### src/rtl/rstctrl_phy_mc.sv
// rstctrl_phy_mc: per-channel PHY reset-completion detector, status qualifier and link-loss monitor.
// Latency: rst_done one edge after the last reset edge is sampled; stat_good STAT_HOLD edges after status is sampled high.
// Backpressure: none; pure monitor, outputs are registered levels plus a one-cycle link_drop pulse.
module rstctrl_phy_mc #(
  parameter int NUM_CH    = 4,
  parameter int STAT_HOLD = 16,
  parameter int TIMEOUT   = 1000000
) (
  input  logic              clk,
  input  logic              reset_,
  input  logic [NUM_CH-1:0] rst_rx,
  input  logic [NUM_CH-1:0] rst_tx,
  input  logic [NUM_CH-1:0] stat_rx,
  input  logic [NUM_CH-1:0] stat_tx,
  output logic [NUM_CH-1:0] rst_done,
  output logic [NUM_CH-1:0] stat_good,
  output logic [NUM_CH-1:0] link_drop,
  output logic [NUM_CH-1:0] timeout,
  output logic              rst_done_all,
  output logic              stat_good_all,
  output logic              any_timeout
);

  localparam int HW = $clog2(STAT_HOLD + 1);
  localparam int TW = $clog2(TIMEOUT + 1);
  localparam logic [HW-1:0] HOLD_LAST = HW'(STAT_HOLD - 1);
  localparam logic [TW-1:0] TMO_MAX   = TW'(TIMEOUT);

  typedef enum logic [1:0] {S_RST, S_QUAL, S_GOOD, S_LOST} state_t;

  for (genvar i = 0; i < NUM_CH; i++) begin : g_ch
    state_t        state_q;
    logic          rx_dly_q, tx_dly_q;
    logic          rx_r_q, rx_f_q, tx_f_q;
    logic          stat_q;
    logic [HW-1:0] hold_q;
    logic [TW-1:0] tmo_q;
    logic          rst_done_q, stat_good_q, link_drop_q, timeout_q;

    logic          rx_rise, rx_fall, tx_fall;
    logic          tmo_run;
    logic [TW-1:0] tmo_d;

    assign rx_rise = rst_rx[i] & ~rx_dly_q;
    assign rx_fall = ~rst_rx[i] & rx_dly_q;
    assign tx_fall = ~rst_tx[i] & tx_dly_q;
    // The timeout budget only covers bring-up; a lost link is not a bring-up failure.
    assign tmo_run = (state_q == S_RST) || (state_q == S_QUAL);
    assign tmo_d   = (tmo_q == TMO_MAX) ? tmo_q : tmo_q + 1'b1;

    // Edge-detect delay taps and the combined status sample the FSM qualifies on.
    always_ff @(posedge clk or negedge reset_) begin
      if (!reset_) begin
        rx_dly_q <= 1'b0;
        tx_dly_q <= 1'b0;
        stat_q   <= 1'b0;
      end else begin
        rx_dly_q <= rst_rx[i];
        tx_dly_q <= rst_tx[i];
        stat_q   <= stat_rx[i] & stat_tx[i];
      end
    end

    // Channel FSM: reset-edge collection, stability hold, link loss, timeout; re-arm overrides all.
    always_ff @(posedge clk or negedge reset_) begin
      if (!reset_) begin
        state_q     <= S_RST;
        rx_r_q      <= 1'b0;
        rx_f_q      <= 1'b0;
        tx_f_q      <= 1'b0;
        hold_q      <= '0;
        tmo_q       <= '0;
        rst_done_q  <= 1'b0;
        stat_good_q <= 1'b0;
        link_drop_q <= 1'b0;
        timeout_q   <= 1'b0;
      end else begin
        link_drop_q <= 1'b0;
        if (rx_rise) begin
          state_q     <= S_RST;
          rx_r_q      <= 1'b1;
          rx_f_q      <= 1'b0;
          tx_f_q      <= tx_fall;
          hold_q      <= '0;
          tmo_q       <= '0;
          timeout_q   <= 1'b0;
          rst_done_q  <= 1'b0;
          stat_good_q <= 1'b0;
        end else begin
          // An RX fall only counts once the matching rise has been seen.
          if (rx_fall && rx_r_q) rx_f_q <= 1'b1;
          if (tx_fall)           tx_f_q <= 1'b1;
          if (tmo_run) begin
            tmo_q <= tmo_d;
            if (tmo_d == TMO_MAX) timeout_q <= 1'b1;
          end
          case (state_q)
            S_RST: begin
              if (rx_r_q && rx_f_q && tx_f_q) begin
                state_q    <= S_QUAL;
                rst_done_q <= 1'b1;
                hold_q     <= '0;
              end
            end
            S_QUAL, S_LOST: begin
              if (!stat_q) begin
                hold_q <= '0;
              end else if (hold_q == HOLD_LAST) begin
                state_q     <= S_GOOD;
                stat_good_q <= 1'b1;
                hold_q      <= '0;
              end else begin
                hold_q <= hold_q + 1'b1;
              end
            end
            S_GOOD: begin
              if (!stat_q) begin
                state_q     <= S_LOST;
                stat_good_q <= 1'b0;
                link_drop_q <= 1'b1;
                hold_q      <= '0;
              end
            end
            default: state_q <= S_RST;
          endcase
        end
      end
    end

    assign rst_done[i]  = rst_done_q;
    assign stat_good[i] = stat_good_q;
    assign link_drop[i] = link_drop_q;
    assign timeout[i]   = timeout_q;
  end

  assign rst_done_all  = &rst_done;
  assign stat_good_all = &stat_good;
  assign any_timeout   = |timeout;

endmodule

### config.mk
export PLATFORM = asap7
export DESIGN_NAME = rstctrl_phy_mc
export DESIGN_NICKNAME = d
export VERILOG_FILES = /design/src/rtl/rstctrl_phy_mc.sv
export SDC_FILE = /design/constraint.sdc
export NUM_CORES = 1
export LEC_CHECK = 0
export BUFFER_PORTS_ARGS = -buffer_cell BUFx2_ASAP7_75t_R
export CAP_MARGIN = 20
export CORE_UTILIZATION = 45
export CORNER = BC
export DETAILED_ROUTE_END_ITERATION = 8
export HOLD_SLACK_MARGIN = 3.0
export MAX_ROUTING_LAYER = M5
export PLACE_DENSITY_LB_ADDON = 0.15
export SYNTH_ARGS = -nofsm -noshare
export SYNTH_HDL_FRONTEND = slang
export SYNTH_SLANG_ARGS = --single-unit
### constraint.sdc
# times in ps, capacitances in fF
create_clock -name clk -period 330 [get_ports clk]
set_input_delay 49.5 -clock clk [delete_from_list [all_inputs] [get_ports clk]]
set_output_delay 49.5 -clock clk [all_outputs]
set_load 5 [all_outputs]
==> reports/results.txt, run 1 <==
detailed placer's ending HPWL: 1420 um
Largest regs: g_ch.tmo_q: 80 flops, g_ch.hold_q: 20 flops, g_ch.state_q: 8 flops
final setup fails: 0
CP endpoint kind: flop
area post-placement: 125 um^2
IO Count: 37
cells on worst reg2reg path: 6
Synth Cell Area: 116 um^2
CTS clk-pin slew, worst paths: 12 ps
critical-path maximum fanout: 9
Syn Inst Count: 792
Seq cells post-synth: 148
global route overflow: 0
worst-path cell chain: OR5x1 > OR4x1 > OR4x1 > XNOR2x2 > AND5x1 > AO31x2
die area: 325 um^2
max reg flops: 80
largest cells by area after synthesis: DFFASRHQNx1, AND3x1, OAI21x1
power per cell area: 11100 mW/mm^2
CTS root buffer: BUFx4
gr usage total: 10.0%
Via Count: 7458
Die Y: 18.0 um
diode count: 0
Yosys Warn Count: 1
Max-slew headroom: 66.3%
reg2reg end: g_ch[1].timeout_q
Seq pwr share: 39.0%
maximum vdd drop: 4000 uV
switching power: 463 uW
Core Area: 255 um^2
Crit path required time: 378 ps
Post CTS Setup Buffer Count: 0
WS Path Type: flop to flop
DR pass1 iterations: 4
Cell variety after synth: 34
port bufs: 36
worst setup margin: 51.6 ps
Routed WL: 1970 um
Yosys top cell area share: 48.6%
clock share of power: 45.5%
layout cell share with drive strength beyond 1: 25.1%
P_int: 1.00 mW
Final Hold Viols: 0
number of global-route vias before repair: 7137
Max Freq: 3590 MHz
CTS H-Tree Depth: 4
Hold Path Depth: 3
Final ANT Viol Nets: 0
Crit Reg-Reg Startpoint: g_ch[1].tmo_q[2]
sequential area share after synthesis: 48.6%
post-route design area: 132 um^2
status: complete, no violations
Startpoint Class: flop
RSZ-0062 raised after global routing: false
DR WL/cell: 1.77 um
Worst Tran Pin Value: 108 ps
RePlAce Congestion: 0.590
Biggest register: g_ch.tmo_q
Final Cycle Share: 84.4%
Synth area leader: DFFASRHQNx1
Static Leak: 63.9 nW
Worst Hold Launch: rst_tx[3]
first-pass GRT wire length: 3330 um
min cycle time layout: 278 ps
CTS Buf Count: 17
CTS max path bufs: 2
Die X-Extent: 18.0 um
slowest cell on the critical path: DFFASRHQNx1
final net count: 998
CP most frequent cell: OR4x1
Power, Total: 1.47 mW
Max Cap Viol: 0
setup TNS: 0 ps
DRT iter0 DRCs: 157
residual DRC count: 0
CP arrival: 326 ps
Worst Hold Class: input pin to flop
Comb pwr share: 15.5%
dpl ws: 57.0 ps
R2R setup slack: 52 ps
mean post-synth cell area: 0.146 um^2
vias per cell: 6.71
CTS tree: built
largest net degree at the start of global routing: 48
max incr delay on CP: 54 ps
Area growth syn-to-layout: 14.5%
commonest cells after routing, fill and taps aside: DFFASRHQNx1, TIEHIx1, INVx1, AND3x1, BUFx2
Initial Util: 45.4%
clock insertion delay at the later pin of the skew report: 63 ps
Max Clock Skew: 4.43 ps
Slew Viols, Final: 0
row count: 59
Worst Hold End: g_ch[3].tx_f_q
Sw Share: 31.6%
clk sinks: 148
-- worst max path at each step --
stage | from | to | cells after the start
final | g_ch[1].tmo_q[2] | g_ch[1].timeout_q | 6
after global routing | g_ch[1].tmo_q[2] | g_ch[1].timeout_q | 6
after CTS | g_ch[1].tmo_q[2] | g_ch[1].timeout_q | 6
after detailed placement | g_ch[1].tmo_q[2] | g_ch[1].timeout_q | 6
after global placement | g_ch[1].tmo_q[2] | g_ch[1].timeout_q | 6
after floorplan | g_ch[1].tmo_q[2] | g_ch[1].timeout_q | 8
-- Yosys cell counts, drive strengths merged --
master,count
AND2,42
AND3,67
AND4,18
AND5,11
AO21,26
AO22,1
AO31,3
AO32,7
AOI21,8
AOI211,1
AOI22,1
BUF,51
DFFASRHQN,148
INV,86
MAJ,1
NAND2,46
NOR2,26
NOR3,1
OA21,24
OA211,20
OAI21,46
OAI22,4
OR2,23
OR3,56
OR4,31
OR5,10
TIEHI,1
XNOR2,22
XOR2,11
-- per-stage QoR --
step	std cells	utilization [%]	hold slack (ps)
3_3_place_gp	1051	49.1	33.4
6_report	1111	52.0	5.25
3_5_place_dp	1051	49.1	33.9
4_1_cts	1108	51.9	3.06
5_1_grt	1111	52.0	3.26
2_1_floorplan	939	-	32.6
-- per-layer routing --
layer	up-vias	global-route usage, %	wire length, um
M7	-	-	0
M6	0	-	0
M5	0	1.49	29
M4	37	1.77	82
M3	215	16.1	1030
M2	4263	18.1	829
M1	2943	-	-
-- power by group through the flow --
stage	clock network, mW	registers, mW	logic, mW
final	0.667	0.572	0.228
after global routing	0.698	0.577	0.241
after CTS	0.678	0.572	0.228
after detailed placement	0	0.582	0.221
after global placement	0	0.581	0.221
after floorplan	0	0.570	0.190
-- critical path, delay by kind of cell, from the launching register on --
kind | cells | cell delay, ps
AND/OR/NAND/NOR | 4 | 168
AO/OA/AOI/OAI | 1 | 16
XOR/XNOR | 1 | 23
flip-flops | 1 | 54
-- kinds of logic after synthesis --
group           synth area share (%)
compound gates                  13.8
xor+xnor                        4.62
fa+ha+maj                      0.114
buf+inv                         6.57
flops                           48.6
other cells                   0.0379
simple gates                    26.3
-- area by class of cell --
class | count | area [um^2]
clock inverters | 9 | 0.802
repair buffers | 73 | 5.47
inverters | 86 | 3.76
multi-input cells | 506 | 51.8
fillers | 1388 | 122
tie cells | 148 | 6.47
clock buffers | 23 | 4.43
well taps | 118 | 3.44
flip-flops and latches | 148 | 56.1
-- repair_timing --
action                    CTS  global route
hold buffers               25             3
hold endpoints to repair   41             7
resized for setup           0             0
(Power assumes the default switching activity.)
==> inputs of run 2 (changes only) <==
==> constraint.sdc (replaced) <==
# times in ps, capacitances in fF
create_clock -name clk -period 255 [get_ports clk]
set_input_delay 38.25 -clock clk [delete_from_list [all_inputs] [get_ports clk]]
set_output_delay 38.25 -clock clk [all_outputs]
set_load 5 [all_outputs]
==> run 2 against run 1 <==
Compared with the run above:
- clock power up 25%
- global-route usage up 0.46 points
- die area unchanged
- register-to-register slack worse by 42 ps
- final cell count up 5.5%
==> reports/results.txt, run 2 (synthesized netlist as in run 1, its figures left out) <==
status: complete, no violations
fillers: 1391 (+0.22%)
RePlAce Congestion: 0.590 (unchanged)
CTS Buf Count: 17 (unchanged)
clk sinks: 148 (unchanged)
Startpoint Class: flop
largest net degree at the start of global routing: 52 (+8.3%)
CTS clk-pin slew, worst paths: 13 ps (about the same)
critical-path maximum fanout: 6 (-3)
detailed placer's ending HPWL: 1490 um (+4.9%)
maximum vdd drop: 7380 uV (+84%)
Final Cycle Share: 96.1% (+12 points)
Crit Reg-Reg Startpoint: g_ch[3].tmo_q[5]
power per cell area: 13900 mW/mm^2 (+25%)
worst-path cell chain: OR3x1 > OR4x1 > BUFx3 > OR3x1 > OR2x2 > OR3x1 > AOI21x1
Biggest register: g_ch.tmo_q
Area growth syn-to-layout: 18.8%
clock insertion delay at the later pin of the skew report: 63 ps (about the same)
Worst Tran Pin Value: 89.6 ps (-18.3 ps)
Largest regs: g_ch.tmo_q: 80 flops, g_ch.hold_q: 20 flops, g_ch.state_q: 8 flops
slowest cell on the critical path: DFFASRHQNx1
WS Path Type: flop to flop
cells on worst reg2reg path: 7 (+1)
min cycle time layout: 245 ps (-33.4 ps)
Max-slew headroom: 72.0% (+5.7 points)
CTS H-Tree Depth: 4 (unchanged)
reg2reg end: g_ch[3].tmo_q[18]
worst setup margin: 10.0 ps (-41.6 ps)
Levels on crit path: 7 (+1)
CP startpoint: g_ch[3].tmo_q[5]
Static Leak: 70.6 nW (+11%)
R2R setup slack: 10 ps (-42 ps)
Final ANT Viol Nets: 0 (unchanged)
CTS tree: built
Critical Path Sink: g_ch[3].tmo_q[18]
max incr delay on CP: 49 ps (-5 ps)
commonest cells after routing, fill and taps aside: DFFASRHQNx1, TIEHIx1, INVx1, BUFx2, AND3x1
RSZ-0062 raised after global routing: false
Final Hold Viols: 0 (unchanged)
IO Count: 37 (unchanged)
Via Count: 7788 (+4.4%)
residual DRC count: 0 (unchanged)
WP buf/inv: 1 (+1)
setup TNS: 0 ps (unchanged)
final net count: 1059 (+6.1%)
DR pass1 iterations: 4 (unchanged)
gr usage total: 10.5% (+0.46 points)
area of the multi-input gates: 51.8 um^2 (unchanged)
die area: 325 um^2 (unchanged)
Max Freq: 4080 MHz (+14%)
diode count: 0 (unchanged)
number of global-route vias before repair: 7269 (+1.8%)
port bufs: 36 (unchanged)
M2 wire length: 846 um (+2.1%)
row count: 59 (unchanged)
max reg flops: 80 (unchanged)
CTS max path bufs: 2 (unchanged)
final setup fails: 0 (unchanged)
Slew Viols, Final: 0 (unchanged)
FF+latch area: 56.1 um^2 (unchanged)
Core Area: 255 um^2 (unchanged)
Die X-Extent: 18.0 um (unchanged)
dpl ws: 9.87 ps (-47.2 ps)
DR WL/cell: 1.77 um (-0.15%)
hold_ws: 10.9 ps (+5.66 ps)
post-layout util: 53.9% (+2.0 points)
Die Y: 18.0 um (unchanged)
Power, Total: 1.90 mW (+30%)
CP endpoint kind: flop
Initial Util: 45.4% (unchanged)
Routed WL: 2070 um (+5.3%)
CP most frequent cell: OR3x1
CP top delay family: simple AND/OR/NAND/NOR gates
M4 Wirelength: 109 um (+33%)
CTS root buffer: BUFx4
global route overflow: 0 (unchanged)
M3 WL: 1080 um (+5.1%)
Worst Hold Class: input pin to flop
CP arrival: 291 ps (-35 ps)
first-pass GRT wire length: 3450 um (+3.6%)
Max Clock Skew: 4.15 ps (-0.286 ps)
Max Cap Viol: 0 (unchanged)
DRT iter0 DRCs: 161 (+2.5%)
vias per cell: 6.65 (-1.0%)
layout cell share with drive strength beyond 1: 29.4% (+4.3 points)
Crit path required time: 301 ps (-77 ps)
==> run 2: cell types whose count changed in the layout (fill, tap and decap cells not counted) <==
cell    delta
BUFx2     +14
INVx4      -1
INVx5      +4
BUFx3     +44
BUFx6f     +2
BUFx12     -2
==> run 2: tightest hold or removal path: stages <==
cell and delay (ps):
BUFx2 11, BUFx2 12, AND2x2 13, BUFx2 12
==> run 2: routing by layer <==
metal | global-route usage [%] | part of all wire, % | vias to the layer above
M7 | - | 0 | -
M6 | - | 0 | 0
M5 | 1.81 | 1.9 | 0
M4 | 1.79 | 5.3 | 40
M3 | 16.8 | 52 | 286
M2 | 18.8 | 41 | 4396
M1 | - | - | 3066
==> run 2: report_power, final <==
| group | total, mW | switching [mW] | internal, mW |
|---|---|---|---|
| Combinational | 0.344 | 0.178 | 0.167 |
| Sequential | 0.725 | 0.0697 | 0.655 |
| Clock | 0.833 | 0.380 | 0.453 |
==> run 2: worst min-delay path by stage <==
stage | slack (ps) | end | start | cells past startpoint
after floorplan | 21 | g_ch[0].hold_q[0] | reset_ | 0
after global placement | 33 | g_ch[2].tx_f_q | g_ch[2].tx_dly_q | 1
after detailed placement | 34 | g_ch[2].tx_f_q | g_ch[2].tx_dly_q | 1
after CTS | 5 | g_ch[1].link_drop_q | reset_ | 3
after global routing | 8 | g_ch[1].stat_q | stat_rx[1] | 4
final | 11 | g_ch[0].stat_q | stat_rx[0] | 4
==> run 2: per-stage QoR <==
stage | cell area [um^2] | instances
global route | 137 | 1172
global placement | 129 | 1095
floorplan | 122 | 939
finish | 137 | 1172
detailed placement | 129 | 1095
CTS | 137 | 1169
==> run 2: repair_timing <==
| item | in CTS | in global routing |
|---|---|---|
| resized for setup | 0 | 0 |
| hold endpoints to repair | 42 | 3 |
| hold buffers | 42 | 1 |
| setup buffers | 0 | 2 |
| setup endpoints to repair | 0 | 1 |
==> run 2: final cells by class <==
| cell class | instances | share of cell area [%] |
|---|---|---|
| clock buffers | 20 | 2.84 |
| well taps | 118 | 2.51 |
| inverters | 86 | 2.74 |
| repair buffers | 134 | 7.79 |
| tie cells | 148 | 4.71 |
| multi-input cells | 506 | 37.7 |
| flip-flops and latches | 148 | 40.9 |
| clock inverters | 12 | 0.818 |
==> inputs of run 3 (changes only) <==
--- a/config.mk
+++ b/config.mk
@@ -9,7 +9,9 @@
 export CAP_MARGIN = 20
 export CORE_UTILIZATION = 45
 export CORNER = BC
+export CTS_CLUSTER_DIAMETER = 50
 export DETAILED_ROUTE_END_ITERATION = 8
+export GPL_TIMING_DRIVEN = 0
 export HOLD_SLACK_MARGIN = 3.0
 export MAX_ROUTING_LAYER = M5
 export PLACE_DENSITY_LB_ADDON = 0.15
==> run 3 against run 2 <==
Compared with the run above:
- final cell count up 1.9%
- sequential share of layout area shrank 0.72 points
- clock-buffer cell count up 4
- critical endpoint is now g_ch[3].timeout_q
- highest routed layer unchanged
==> reports/results.txt, run 3 (synthesized netlist as in run 1, its figures left out) <==
CP arrival: 301 ps (+10 ps)
power per cell area: 14100 mW/mm^2 (+1.7%)
Worst Hold Launch: stat_rx[0]
layout cell share with drive strength beyond 1: 31.0% (+1.6 points)
clk sinks: 148 (unchanged)
CTS root buffer: BUFx4
CTS Buf Count: 17 (unchanged)
commonest cells after routing, fill and taps aside: DFFASRHQNx1, TIEHIx1, BUFx2, INVx1, AND3x1
gr usage total: 10.5% (-0.018 points)
Crit path required time: 304 ps (+3 ps)
global route overflow: 0 (unchanged)
final setup fails: 0 (unchanged)
DRT iter0 DRCs: 193 (+20%)
RSZ-0062 raised after global routing: true
first-pass GRT wire length: 3450 um (-0.14%)
residual DRC count: 0 (unchanged)
diode count: 0 (unchanged)
final cell count without fillers: 1194 (+1.9%)
Worst Tran Pin Value: 120 ps (+30.1 ps)
Max Cap Viol: 0 (unchanged)
Largest regs: g_ch.tmo_q: 80 flops, g_ch.hold_q: 20 flops, g_ch.state_q: 8 flops
number of global-route vias before repair: 7357 (+1.2%)
Die X-Extent: 18.0 um (unchanged)
IO Count: 37 (unchanged)
R2R setup slack: 3 ps (-7 ps)
Area growth syn-to-layout: 21.0%
cells on worst reg2reg path: 7 (unchanged)
Worst Hold End: g_ch[0].stat_q
Max Freq: 3970 MHz (-2.8%)
die area: 325 um^2 (unchanged)
Initial Util: 45.4% (unchanged)
Max-slew headroom: 62.6% (-9.4 points)
maximum vdd drop: 5240 uV (-29%)
Final ANT Viol Nets: 0 (unchanged)
detailed placer's ending HPWL: 1460 um (-1.6%)
Final Hold Viols: 0 (unchanged)
Startpoint Class: flop
Worst Hold Class: input pin to flop
RePlAce Congestion: 0.592 (+0.39%)
Core Area: 255 um^2 (unchanged)
clock insertion delay at the later pin of the skew report: 65 ps (+3 ps)
vias per cell: 6.69 (+0.60%)
critical-path maximum fanout: 10 (+4)
Crit Reg-Reg Startpoint: g_ch[3].tmo_q[2]
status: complete, no violations
placed insts: 1096 (+0.091%)
DR pass1 iterations: 6 (+2)
final net count: 1081 (+2.1%)
Max Clock Skew: 7.28 ps (+3.13 ps)
CTS clk-pin slew, worst paths: 15 ps (+2 ps)
Biggest register: g_ch.tmo_q
Die Y: 18.0 um (unchanged)
row count: 59 (unchanged)
Hold Path Depth: 4 (unchanged)
fillers: 1371 (-1.4%)
CP endpoint kind: flop
reg2reg end: g_ch[3].timeout_q
hold_ws: 8.47 ps (-2.44 ps)
DR WL/cell: 1.75 um (-1.1%)
CTS max path bufs: 2 (unchanged)
Final Cycle Share: 98.8% (+2.7 points)
min cycle time layout: 252 ps (+6.99 ps)
Static Leak: 72.2 nW (+2.2%)
port bufs: 36 (unchanged)
Routed WL: 2090 um (+0.77%)
largest net degree at the start of global routing: 57 (+9.6%)
Slew Viols, Final: 0 (unchanged)
max reg flops: 80 (unchanged)
Via Count: 7982 (+2.5%)
CTS H-Tree Depth: 4 (unchanged)
CTS tree: built
WS Path Type: flop to flop
==> run 3: worst max-delay path: stages, from the launching register on <==
cell         delay, ps
DFFASRHQNx1         50
OR4x2               38
OR4x1               29
BUFx6f              17
OR4x1               34
XOR2x2              29
AND4x1              21
AO32x1              19
==> run 3: layer usage <==
| layer | GRT usage [%] | vias up | routed length, um |
|---|---|---|---|
| M7 | - | - | 0 |
| M6 | - | 0 | 0 |
| M5 | 2.00 | 0 | 43 |
| M4 | 1.75 | 47 | 106 |
| M3 | 16.6 | 283 | 1080 |
| M2 | 18.9 | 4544 | 857 |
| M1 | - | 3108 | - |
==> run 3: where the power goes <==
part           internal, mW  total [mW]  switching [mW]
Combinational         0.182       0.365           0.183
Sequential            0.655       0.725          0.0697
Clock                 0.515       0.879           0.364
Total                  1.35        1.97           0.617
==> run 3: layout make-up <==
type / count / area (um^2) / share of cell area, %
Clock buffer: 24 / 4.56 / 3.26
Tie cell: 148 / 6.47 / 4.63
Timing Repair Buffer: 105 / 8.76 / 6.27
Multi-Input combinational cell: 506 / 51.8 / 37.1
Sequential cell: 148 / 56.1 / 40.1
Buffer: 51 / 3.89 / 2.79
Tap cell: 118 / 3.44 / 2.46
Inverter: 86 / 3.76 / 2.69
Clock inverter: 8 / 0.948 / 0.678
==> run 3: repair_timing <==
action | CTS | global route
setup buffers | 15 | 9
hold buffers | 42 | 0
endpoints found under the setup margin | 10 | 4
cloned | 0 | 0
pin swaps | 5 | 4
hold endpoints to repair | 130 | 0
resized for setup | 3 | 0
==> run 3: worst max path at each step <==
stage	startpoint	to	slack, ps
3_3_place_gp	g_ch[3].tmo_q[0]	g_ch[3].timeout_q	-10
4_1_cts	g_ch[1].tmo_q[3]	g_ch[1].timeout_q	0.06
2_1_floorplan	g_ch[1].tmo_q[0]	g_ch[1].timeout_q	2
6_report	g_ch[3].tmo_q[2]	g_ch[3].timeout_q	3
3_5_place_dp	g_ch[3].tmo_q[0]	g_ch[3].timeout_q	-11
5_1_grt	g_ch[3].tmo_q[2]	g_ch[3].timeout_q	-1
==> run 3: through the flow <==
stage	setup WS, ps	power [mW]	util [%]	TNS (ps)	instance area, um^2
2_1_floorplan	2.23	0.984	-	0	122
3_3_place_gp	-9.88	1.05	50.3	-30.9	128
3_5_place_dp	-11.0	1.06	50.7	-35.5	129
4_1_cts	0.0555	1.97	54.6	0	139
5_1_grt	-1.23	2.03	54.9	-1.23	140
6_report	3.05	1.97	54.9	0	140
